`config.mk`:
```
export PLATFORM = asap7
export DESIGN_NAME = uart_debug_bridge
export DESIGN_NICKNAME = d
export VERILOG_FILES = /design/src/rtl/DEBUG_BRIDGE_PKG.sv /design/src/rtl/debug_bridge_timeout.sv /design/src/rtl/uart_debug_bridge.sv
export SDC_FILE = /design/constraint.sdc
export NUM_CORES = 1
export LEC_CHECK = 0
export ABC_AREA = 1
export BUFFER_PORTS_ARGS = -buffer_cell BUFx2_ASAP7_75t_R
export CAP_MARGIN = 15
export CORE_MARGIN = 1.2
export CORE_UTILIZATION = 45
export CORNER = TC
export CTS_CLUSTER_SIZE = 25
export DETAILED_ROUTE_END_ITERATION = 8
export PLACE_DENSITY = 0.76
export SLEW_MARGIN = 20
export SYNTH_ARGS = -nofsm -noshare
export SYNTH_HDL_FRONTEND = slang
export SYNTH_HIERARCHICAL = 1
export SYNTH_MINIMUM_KEEP_SIZE = 0
export SYNTH_SLANG_ARGS = --single-unit
export TNS_END_PERCENT = 30
```
`constraint.sdc`:
```
# times in ps, capacitances in fF
create_clock -name CLK -period 600 [get_ports CLK]
set_input_delay 120 -clock CLK [delete_from_list [all_inputs] [get_ports CLK]]
set_output_delay 120 -clock CLK [all_outputs]
set_load 1 [all_outputs]
```
`src/rtl/DEBUG_BRIDGE_PKG.sv`:
```
// Shared command/reply byte codes and FSM state encoding for the UART debug bridge.
package DEBUG_BRIDGE_PKG;

  localparam logic [7:0] CMD_READ  = 8'h52;
  localparam logic [7:0] CMD_WRITE = 8'h57;
  localparam logic [7:0] CMD_PING  = 8'h50;
  localparam logic [7:0] RSP_OK    = 8'h4B;
  localparam logic [7:0] RSP_ERR   = 8'h3F;

  typedef enum logic [2:0] {
    IDLE,
    ADDR2,
    ADDR1,
    ADDR0,
    DATA,
    MEM,
    RESP,
    RESP_WAIT
  } state_e;

endpackage

```
`src/rtl/debug_bridge_timeout.sv`:
```
// Inter-byte gap counter: cleared on each accepted byte, counts while enabled,
// and flags expiry when it reaches TIMEOUT_CYCLES-1.
module debug_bridge_timeout #(
  parameter int TIMEOUT_CYCLES = 10_800_000
) (
  input  logic CLK,
  input  logic RESET_n,
  input  logic CLR,
  input  logic EN,
  output logic EXPIRED
);

  localparam int CW = (TIMEOUT_CYCLES > 1) ? $clog2(TIMEOUT_CYCLES) : 1;
  localparam logic [CW-1:0] LAST = CW'(TIMEOUT_CYCLES - 1);

  logic [CW-1:0] cnt_q;
  logic [CW-1:0] cnt_d;

  // Saturate at LAST so a stalled enable can never wrap back into a live window.
  always_comb begin
    cnt_d = cnt_q;
    if (CLR) begin
      cnt_d = '0;
    end else if (EN && (cnt_q != LAST)) begin
      cnt_d = cnt_q + CW'(1);
    end
  end

  always_ff @(posedge CLK or negedge RESET_n) begin
    if (!RESET_n) begin
      cnt_q <= '0;
    end else begin
      cnt_q <= cnt_d;
    end
  end

  assign EXPIRED = EN && (cnt_q == LAST);

endmodule

```
`src/rtl/uart_debug_bridge.sv`:
```
// UART command decoder that turns R/W/P byte sequences into single-byte RAM
// accesses and sends one reply byte per command.
module uart_debug_bridge
  import DEBUG_BRIDGE_PKG::*;
#(
  parameter int TIMEOUT_CYCLES = 10_800_000,
  parameter int ADDR_WIDTH     = 24
) (
  input  logic                  CLK,
  input  logic                  RESET_n,
  input  logic [7:0]            RX_DATA,
  input  logic                  RX_VALID,
  output logic [7:0]            TX_DATA,
  output logic                  TX_STROBE,
  input  logic                  TX_BUSY,
  output logic [ADDR_WIDTH-1:0] RAM_ADDR,
  output logic [7:0]            RAM_DIN,
  input  logic [7:0]            RAM_DOUT,
  output logic                  RAM_OE_n,
  output logic                  RAM_WE_n,
  input  logic                  RAM_ACK_n,
  output logic                  OVERRUN
);

  state_e                state_q, state_d;
  logic                  is_write_q, is_write_d;
  logic [ADDR_WIDTH-1:0] addr_q, addr_d;
  logic [7:0]            din_q, din_d;
  logic [7:0]            tx_data_q, tx_data_d;
  logic                  tx_strobe_q, tx_strobe_d;
  logic                  oe_n_q, oe_n_d;
  logic                  we_n_q, we_n_d;
  logic                  overrun_q, overrun_d;
  logic                  counting;
  logic                  expired;
  logic                  rx_accept;

  assign counting = (state_q == ADDR2) || (state_q == ADDR1) ||
                    (state_q == ADDR0) || (state_q == DATA);

  debug_bridge_timeout #(
    .TIMEOUT_CYCLES(TIMEOUT_CYCLES)
  ) u_timeout (
    .CLK    (CLK),
    .RESET_n(RESET_n),
    .CLR    (rx_accept),
    .EN     (counting),
    .EXPIRED(expired)
  );

  always_comb begin
    state_d     = state_q;
    is_write_d  = is_write_q;
    addr_d      = addr_q;
    din_d       = din_q;
    tx_data_d   = tx_data_q;
    tx_strobe_d = 1'b0;
    oe_n_d      = oe_n_q;
    we_n_d      = we_n_q;
    overrun_d   = overrun_q;
    rx_accept   = 1'b0;

    case (state_q)
      IDLE: begin
        if (RX_VALID) begin
          rx_accept = 1'b1;
          if ((RX_DATA == CMD_READ) || (RX_DATA == CMD_WRITE)) begin
            is_write_d = (RX_DATA == CMD_WRITE);
            addr_d     = '0;
            state_d    = ADDR2;
          end else begin
            tx_data_d = (RX_DATA == CMD_PING) ? RSP_OK : RSP_ERR;
            state_d   = RESP;
          end
        end
      end
      // Address bytes arrive MSB first; shifting drops any bits above ADDR_WIDTH.
      ADDR2, ADDR1, ADDR0: begin
        if (expired) begin
          state_d = IDLE;
        end else if (RX_VALID) begin
          rx_accept = 1'b1;
          addr_d    = {addr_q[ADDR_WIDTH-9:0], RX_DATA};
          if (state_q == ADDR2) begin
            state_d = ADDR1;
          end else if (state_q == ADDR1) begin
            state_d = ADDR0;
          end else if (is_write_q) begin
            state_d = DATA;
          end else begin
            oe_n_d  = 1'b0;
            state_d = MEM;
          end
        end
      end
      DATA: begin
        if (expired) begin
          state_d = IDLE;
        end else if (RX_VALID) begin
          rx_accept = 1'b1;
          din_d     = RX_DATA;
          we_n_d    = 1'b0;
          state_d   = MEM;
        end
      end
      MEM: begin
        if (!RAM_ACK_n) begin
          oe_n_d    = 1'b1;
          we_n_d    = 1'b1;
          tx_data_d = is_write_q ? RSP_OK : RAM_DOUT;
          state_d   = RESP;
        end
      end
      RESP: begin
        if (!TX_BUSY) begin
          tx_strobe_d = 1'b1;
          state_d     = RESP_WAIT;
        end
      end
      // The strobe cycle is skipped because TX_BUSY only rises one cycle after it.
      RESP_WAIT: begin
        if (!tx_strobe_q && !TX_BUSY) begin
          state_d = IDLE;
        end
      end
      default: begin
        state_d = IDLE;
      end
    endcase

    if (RX_VALID && ((state_q == MEM) || (state_q == RESP) || (state_q == RESP_WAIT))) begin
      overrun_d = 1'b1;
    end
  end

  always_ff @(posedge CLK or negedge RESET_n) begin
    if (!RESET_n) begin
      state_q     <= IDLE;
      is_write_q  <= 1'b0;
      addr_q      <= '0;
      din_q       <= '0;
      tx_data_q   <= '0;
      tx_strobe_q <= 1'b0;
      oe_n_q      <= 1'b1;
      we_n_q      <= 1'b1;
      overrun_q   <= 1'b0;
    end else begin
      state_q     <= state_d;
      is_write_q  <= is_write_d;
      addr_q      <= addr_d;
      din_q       <= din_d;
      tx_data_q   <= tx_data_d;
      tx_strobe_q <= tx_strobe_d;
      oe_n_q      <= oe_n_d;
      we_n_q      <= we_n_d;
      overrun_q   <= overrun_d;
    end
  end

  assign TX_DATA   = tx_data_q;
  assign TX_STROBE = tx_strobe_q;
  assign RAM_ADDR  = addr_q;
  assign RAM_DIN   = din_q;
  assign RAM_OE_n  = oe_n_q;
  assign RAM_WE_n  = we_n_q;
  assign OVERRUN   = overrun_q;

endmodule

```
## Word level (Yosys, flattened, before mapping)

Cells that the tools add are included.
W data, S select, Z words.

- Flip-flop bits (word level): 72
- Bits of input ports: 21

- Add/sub/neg operators: 1
- Equal/unequal tests: 27
- Multiplexer cells: 41
- Bitwise operators: 1
- Reductions and logical operators: 27

Operator list:

| operator | count |
|---|---|
| $mux W24 | 6 |
| $pmux W24 S2 | 1 |
| $mux W3 | 11 |
| $mux W8 | 4 |
| $ne A2 B2 Y1 const B | 13 |
| $add A24 B1 Y24 const B | 1 |
| $eq A24 B24 Y1 const B | 1 |
| $eq A8 B7 Y1 const B | 3 |
| $ne A24 B24 Y1 const B | 1 |
| $pmux W3 S6 | 1 |
| $pmux W8 S2 | 1 |
| $mux W1 | 13 |
| $eq A3 B3 Y1 const B | 4 |
| $reduce_bool A2 Y1 | 5 |
| $reduce_and A4 Y1 | 2 |
| $mux W7 | 1 |
| $reduce_and A7 Y1 | 1 |
| $eq A3 B2 Y1 const B | 2 |
| $logic_or A1 B1 Y1 | 6 |
| $ne A3 B3 Y1 const B | 2 |
| $pmux W1 S2 | 3 |
| $reduce_and A3 Y1 | 2 |
| $reduce_and A6 Y1 | 1 |
| $reduce_and A5 Y1 | 1 |
| 7 further kinds | 11 |

## Longest topological paths before layout

Gate-level depths: netlist of run 1.

- Depth after elaboration: 8
- Gate-level depth with buffers: 14
- Depth with buffers taken out: 12

## Modules after synthesis

Netlist of run 1, hierarchy kept.

Modules (own cells, without submodules):

| module | times used | cells an instance | area an instance (µm²) | seq. area each (µm²) |
|---|---|---|---|---|
| uart_debug_bridge | 1 | 322 | 42.865 | 18.196 |
| debug_bridge_timeout | 1 | 213 | 27.206 | 9.098 |

## Worst setup path before layout of run 1

Ideal clock, no wire load.

- Path type: reg-to-reg
- Start point: register state_q[1]
- End point: register u_timeout.cnt_q[1]
- Library setup time: 26.4 ps
- Arrival time: 435.9 ps
- Required time: 573.6 ps
- Setup slack: 137.7 ps
- Stages on the path, launching flop included: 14
- Buffers on the path: 4
- Cell sequence: DFFASRHQNx1 > BUFx12f > NAND2x2 > NAND2x2 > BUFx2 > NAND2x1 > AND2x2 > BUFx2 > AOI21x1 > OA21x2 > INVx1 > BUFx2 > OAI21x1 > AOI21x1

- Cells in the longest elaborated chain, start to end: 8
- Elaborated cells on any way between the ends: 15

RTL lines:

| what | RTL line | source |
|---|---|---|
| start, declared | uart_debug_bridge.sv:25 | `state_e state_q, state_d;` |
| start signal, assigned | uart_debug_bridge.sv:148 | `state_q <= state_d;` |
| $eq A3 B1 Y1 or $eq A3 B2 Y1 (tied branches) | uart_debug_bridge.sv:38 | `assign counting = (state_q == ADDR2) \|\| (state_q == ADDR1) \|\|` |
| $logic_or A1 B1 Y1 (2 in series) | uart_debug_bridge.sv:38 |  |
| $logic_or A1 B1 Y1 * | uart_debug_bridge.sv:39 | `(state_q == ADDR0) \|\| (state_q == DATA);` |
| via counting | uart_debug_bridge.sv:34 | `logic counting;` |
| $logic_and A1 B1 Y1 * | debug_bridge_timeout.sv:37 | `assign EXPIRED = EN && (cnt_q == LAST);` |
| via expired | uart_debug_bridge.sv:35 | `logic expired;` |
| $mux W1 * | uart_debug_bridge.sv:97 | `if (expired) begin` |
| $pmux W1 S2 * | uart_debug_bridge.sv:63 | `case (state_q)` |
| via rx_accept | uart_debug_bridge.sv:36 | `logic rx_accept;` |
| $mux W24 or $reduce_bool A2 Y1 (tied branches) | n/a |  |
| end signal, assigned | debug_bridge_timeout.sv:33 | `cnt_q <= cnt_d;` |
| end, declared | debug_bridge_timeout.sv:16 | `logic [CW-1:0] cnt_q;` |

Mark *: on every way through the listed nets, which the timed path passes. The rest lies on a longest branch.
A chain may end at the register's enable or synchronous reset.

## Worst setup path after layout of run 1

- Start point: register state_q[2]
- End point: register u_timeout.cnt_q[23]

Same word-level chain as after synthesis.

==> run_results.csv, run 1 <==
group,metric,value,unit
status,run_status,"finished, final reports clean",
setup_path,end_kind,"flip-flop",
global_routing,gr-total-overflow,0,
sta,max_freq,2.02,GHz
sta,min_period_over_period,82.3,%
sta,tightest_slew,189,ps
placed_design,dp_hpwl,951,um
global_routing,grt_pass1_wl,2070,um
detailed_routing,num_vias,4743,
cells_and_area,multi_input_comb_area,36.3,sq um
synth,synth.avg_cell_area,0.131,sq um
setup_path,setup.worst_path.class,"flip-flop to flip-flop",
sta,drv_slew,0,
placed_design,port_buffers,64,
synth,synth_common_cells,"91 x NOR2x1, 87 x INVx1, 79 x OAI21x1",
floorplan,fp.coreArea,151,sq um
synth,synthCells,535,
synth,yosysSeqAreaShare,39.0,%
hold_path,min_from,"RAM_ADDR[23]",
setup_path,reg2reg_slack,106,ps
detailed_routing,initialDrtViolationCount,112,
setup_path,crit_fanout,20,
floorplan,dieArea,221,sq um
pwr,powerDensity,8240,mW/mm^2
setup_path,worstPathRequired,658,ps
clock_tree,ctsResizeCount,0,
synth,yosysUniqueCellTypes,32,
placed_design,place_area,78.7,sq um
global_routing,grt_use_m2,15.5,%
sta,finalSetupViolCount,0,
setup_path,startpoint_type,"flip-flop",
hold_path,hold_end,"RAM_ADDR[23]",
sta,finalHoldViolations,0,
clock_tree,root_buffer,"BUFx4",
floorplan,fp-row-count,45,
floorplan,ios,65,
clock_tree,cts_setup_buffers,0,
synth,async_reset_ff_share,100,%
cells_and_area,nets,686,
cells_and_area,fillCellCount,794,
setup_path,worstPathArrival,552,ps
detailed_routing,wl_per_cell,1.62,um
cells_and_area,final-seq-area,27.3,sq um
global_routing,m4_usage,1.53,%
setup_path,timing.rr.end,"u_timeout/cnt_q[23]",
setup_path,timing.rr.start,"state_q[2]",
clock_tree,clk_pin_slew,26,ps
synth,ys_ff_latch,72,
clock_tree,postCtsHoldBufs,0,
floorplan,initial_core_util,46.4,%
clock_tree,clk_latency,65,ps
global_routing,grtUsagem3,14.0,%
synth,synth_warnings,33,
sta,rsz0062_at_grt,"no",
detailed_routing,wirelength,1230,um
synth,yosysTopAreaCell,"DFFASRHQNx1",
floorplan,die_h,14.9,um
synth,synth_area_leaders,"DFFASRHQNx1 39%, OAI21x1 13%, NOR2x1 11%",
sta,fin_crit,494,ps
cells_and_area,layout-drive-gt1-share,19.4,%
synth,yosysMostFrequentCell,"NOR2x1",
detailed_routing,vias_per_cell,6.24,
sta,tns,0,ps
detailed_routing,drcViolationCount,0,
floorplan,die_w,14.9,um
synth,synth.top_cell.area_share,39.0,%
cells_and_area,final_area,80.7,sq um
pwr,p_leak,53.4,nW
placed_design,gp_congestion,0.574,
clock_tree,cts_buffer_depth,2,
pwr,ir_worst_vdd,2.53,mV
detailed_routing,ant_nets,0,
global_routing,grt_pass1_vias,4532,
clock_tree,numClockSinks,72,
global_routing,grt_usage,7.05,%
setup_path,reg2regPathDepth,10,
job,cap_violations,0,
sta,max_slew_margin,40.8,%
clock_tree,tritoncts,"done",
detailed_routing,dr.pass1.iters,4,
sta,clock_skew,4.90,ps
synth,synth_area,70.1,sq um
cells_and_area,syn_to_final_growth,15.1,%
hold_path,holdPathStages,1,
synth,synth_flop_cell,"DFFASRHQNx1",
clock_tree,numCtsBuffers,9,
clock_tree,h-tree-depth,3,
global_routing,grt_max_degree,49,
cells_and_area,diodes,0,
global_routing,top_usage_layer,"M2",
hold_path,hp-class,"flip-flop to flip-flop",
-- routing by layer --
metal	share of wire (%)	routed length [um]	vias to the layer above
M1	-	-	1845
M2	38	466	2612
M3	51	624	233
M4	7.1	87	53
M5	4.5	55	0
M6	0	0	0
M7	0	0	-
-- layout by cell type, fill, tap and decap left out, drive strengths merged --
| cell type | instances |
|---|---|
| AOI211 | 3 |
| AO22 | 1 |
| AO21 | 14 |
| TIEHI | 72 |
| BUF | 81 |
| AND3 | 3 |
| AOI22 | 1 |
| AND4 | 1 |
| AOI21 | 16 |
| INV | 96 |
| CKINVDC | 1 |
| AND2 | 8 |
| NAND3 | 15 |
| OR3 | 3 |
| NAND2 | 82 |
| OR2 | 4 |
| NOR3 | 6 |
| OAI21 | 79 |
| XNOR2 | 1 |
| OA21 | 14 |
| XOR2 | 1 |
| DFFASRHQN | 72 |
| NOR2 | 94 |
| OR4 | 2 |
-- area by class of cell --
cell class	instances	share of cell area (%)
Multi-Input combinational cell	348	45.0
Sequential cell	72	33.8
Timing Repair Buffer	69	6.32
Inverter	93	5.22
Tie cell	72	3.90
Tap cell	90	3.25
Clock buffer	12	1.73
Clock inverter	4	0.759
-- power breakdown --
group	switching (mW)	internal (mW)	leakage, nW
Sequential	0.0455	0.167	11.1
Combinational	0.229	0.121	40.1
Clock	0.0559	0.0465	2.26
Total	0.330	0.334	53.4
-- state kept, by name, indices dropped and copies added (netlist names) --
| name | flops |
|---|---|
| TX_DATA | 8 |
| RAM_OE_n | 1 |
| OVERRUN | 1 |
| RAM_WE_n | 1 |
| RAM_ADDR | 24 |
| state_q | 3 |
| TX_STROBE | 1 |
| u_timeout/cnt_q | 24 |
| RAM_DIN | 8 |
| is_write_q | 1 |
-- stage by stage --
step	util [%]	power (mW)	hold slack, ps	setup WS [ps]	cells
floorplan	-	0.520	54.9	138	605
global placement	52.1	0.563	56.5	129	744
detailed placement	52.1	0.569	57.0	114	744
CTS	53.5	0.669	56.0	115	760
global route	53.5	0.695	57.6	92.8	760
finish	53.5	0.665	55.5	106	760
-- kinds of logic (layout without fill, tap and decap cells) --
group / after synthesis / count (layout) / share of synthesized area, %
other: 2 / 72 / 0.125
AO/OA/AOI/OAI: 128 / 128 / 20.7
flip-flops: 72 / 72 / 39.0
buffers and inverters: 113 / 178 / 9.13
AND/OR/NAND/NOR: 218 / 218 / 30.6
XOR/XNOR: 2 / 2 / 0.458
-- critical path, stage by stage (launching register included) --
cell         delay [ps]
DFFASRHQNx1         116
INVx2                51
NAND3x1              39
NAND2x1              21
AND2x2               36
AOI21x1              21
OA21x2               35
INVx1                35
BUFx3                57
NAND3x1              42
OAI21x1              16
-- worst max path at each step --
| stage | cells after the start | endpoint | startpoint | slack [ps] |
|---|---|---|---|---|
| finish | 10 | u_timeout/cnt_q[23] | state_q[2] | 106 |
| global placement | 10 | u_timeout/cnt_q[10] | state_q[2] | 129 |
| CTS | 10 | u_timeout/cnt_q[10] | state_q[2] | 115 |
| global route | 10 | u_timeout/cnt_q[18] | state_q[2] | 93 |
| floorplan | 13 | u_timeout/cnt_q[1] | state_q[1] | 138 |
| detailed placement | 10 | u_timeout/cnt_q[18] | state_q[2] | 114 |
(Power assumes the default switching activity.)
==> run 2, diff against run 1 <==
==> constraint.sdc (replaced) <==
# times in ps, capacitances in fF
create_clock -name CLK -period 500 [get_ports CLK]
set_input_delay 100 -clock CLK [delete_from_list [all_inputs] [get_ports CLK]]
set_output_delay 100 -clock CLK [all_outputs]
set_load 1 [all_outputs]
==> run 2 against run 1 <==
Compared with the run above:
- register-to-register slack got worse by 43 ps
- count of clock-buffer cells in the layout decreased by 1
- total power grew 21%
- sequential share of layout area is 0.15 points lower
- flip-flop and latch count unchanged
- core utilization rose by 0.24 points
- wire length grew 2.0%
- cell area up 0.45%
- largest power group unchanged
- final cell count is 0.39% higher
- critical path type unchanged
- hold slack worse by 7.6 ps
- critical path depth unchanged
==> run_results.csv, run 2 (synthesized netlist as in run 1, its figures left out) <==
group,metric,value,unit
pwr,clockPowerShare,14.7,%
floorplan,initial_core_util,46.4,%
sta,fin_crit,437,ps
detailed_routing,drcViolationCount,0,
clock_tree,tritoncts,"done",
global_routing,grt_pass1_wl,2130,um
setup_path,worstPathRequired,546,ps
cells_and_area,diodes,0,
clock_tree,ctsResizeCount,0,
setup_path,timing.rr.start,"state_q[2]",
floorplan,die_h,14.9,um
placed_design,dp_hpwl,948,um
hold_path,holdPathStages,2,
floorplan,fp-row-count,45,
sta,tns,0,ps
clock_tree,clk_pin_slew,26,ps
clock_tree,clk_latency,65,ps
placed_design,port_buffers,64,
clock_tree,numCtsBuffers,9,
detailed_routing,vias_per_cell,6.20,
cells_and_area,nets,689,
global_routing,grt_usage,7.22,%
pwr,power_frac_seq,30.1,%
status,run_status,"finished, final reports clean",
detailed_routing,route.m4.wl,98,um
detailed_routing,num_vias,4727,
pwr,switching_share,49.8,%
sta,max_freq,2.29,GHz
global_routing,grt_max_degree,49,
global_routing,gr-total-overflow,0,
cells_and_area,final-seq-area,27.3,sq um
hold_path,hp-class,"primary input to flip-flop",
pwr,p_int,0.404,mW
setup_path,timing.rr.end,"u_timeout/cnt_q[12]",
sta,finalSetupViolCount,0,
hold_path,min_from,"RAM_ACK_n",
floorplan,fp.coreArea,151,sq um
sta,min_period_over_period,87.4,%
cells_and_area,final_cell_mix,"91 x NOR2x1, 87 x INVx1, 79 x OAI21x1",
sta,max_slew_margin,40.4,%
setup_path,startpoint_type,"flip-flop",
pwr,powerDensity,9910,mW/mm^2
global_routing,grt_pass1_vias,4715,
clock_tree,cts_buffer_depth,2,
cells_and_area,syn_to_final_growth,15.7,%
setup_path,worstPathArrival,483,ps
detailed_routing,initialDrtViolationCount,121,
detailed_routing,ant_nets,0,
clock_tree,numClockSinks,72,
cells_and_area,layout-drive-gt1-share,19.8,%
detailed_routing,wl_per_cell,1.65,um
placed_design,gp_congestion,0.562,
setup_path,end_kind,"flip-flop",
sta,clock_skew,4.55,ps
detailed_routing,routed-wl-m3,631,um
setup_path,reg2reg_slack,63,ps
setup_path,crit_fanout,20,
clock_tree,root_buffer,"BUFx4",
floorplan,dieArea,221,sq um
setup_path,setup.worst_path.class,"flip-flop to flip-flop",
pwr,p_comb_share,55.2,%
pwr,ir_worst_vdd,3.31,mV
job,cap_violations,0,
sta,finalHoldViolations,0,
setup_path,reg2regPathDepth,10,
clock_tree,postCtsHoldBufs,0,
floorplan,die_w,14.9,um
sta,tightest_slew,191,ps
detailed_routing,m2_length,475,um
cells_and_area,final_common_cell,"NOR2x1",
floorplan,ios,65,
setup_path,crit_start,"state_q[2]",
pwr,p_leak,54.0,nW
sta,rsz0062_at_grt,"no",
pwr,switchingPower,0.400,mW
cells_and_area,fillCellCount,783,
sta,drv_slew,0,
detailed_routing,wirelength,1260,um
hold_path,hold_end,"RAM_OE_n",
clock_tree,h-tree-depth,3,
clock_tree,cts_setup_buffers,0,
cells_and_area,utilization,53.7,%
detailed_routing,dr.pass1.iters,4,
cells_and_area,multi_input_comb_area,36.3,sq um
==> run 2: changes by cell type in the layout (fill, tap and decap cells not counted), sizes merged <==
| cell | delta |
|---|---|
| INV | +1 |
| BUF | +2 |
==> run 2: worst max-delay path by stage <==
stage                          end  depth (start not counted)
2_1_floorplan   u_timeout/cnt_q[1]                         13
6_report       u_timeout/cnt_q[12]                         10
4_1_cts        u_timeout/cnt_q[18]                         10
3_5_place_dp   u_timeout/cnt_q[18]                         10
5_1_grt        u_timeout/cnt_q[18]                         10
3_3_place_gp   u_timeout/cnt_q[12]                         10
==> run 2: final cells by class <==
class                           count  area share, %
Clock inverter                      5          0.827
Timing Repair Buffer               72           6.84
Clock buffer                       11           1.57
Multi-Input combinational cell    348           44.8
Tap cell                           90           3.24
Sequential cell                    72           33.7
Tie cell                           72           3.89
Inverter                           93           5.20
==> run 2: per-stage QoR <==
stage	total power, mW	instance area (sq um)	worst slack, ps	std cells	hold WS (ps)
floorplan	0.624	73.1	37.7	605	54.9
global placement	0.686	79.1	82.6	747	56.4
detailed placement	0.693	79.1	67.6	747	56.9
CTS	0.809	81.1	69.3	763	43.9
global route	0.840	81.1	46.8	763	43.0
finish	0.803	81.1	63.0	763	47.8
==> run 2: critical path, stage by stage (launching register included) <==
cell and delay (ps):
DFFASRHQNx1 95, INVx2 46, NAND3x1 27, NAND2x1 23, AND2x2 36, AOI21x1 17
OA21x2 37, INVx1 44, BUFx6f 48, OAI21x1 21, AOI21x1 15
==> run 2: layer usage <==
layer / part of all wire, % / vias to the layer above / global-route usage (%)
M5: 4.1 / 0 / 2.85
M7: 0 / - / 0
M6: 0 / 0 / 0
M2: 38 / 2610 / 15.6
M3: 50 / 219 / 14.6
M4: 7.8 / 47 / 2.14
M1: - / 1851 / -
==> run 2: power groups by stage <==
stage                     registers, mW  logic, mW  clock network, mW
after floorplan                   0.236      0.388                  0
after global placement            0.245      0.441                  0
after detailed placement          0.247      0.447                  0
after CTS                         0.242      0.447              0.120
after global routing              0.246      0.469              0.125
final                             0.242      0.444              0.118
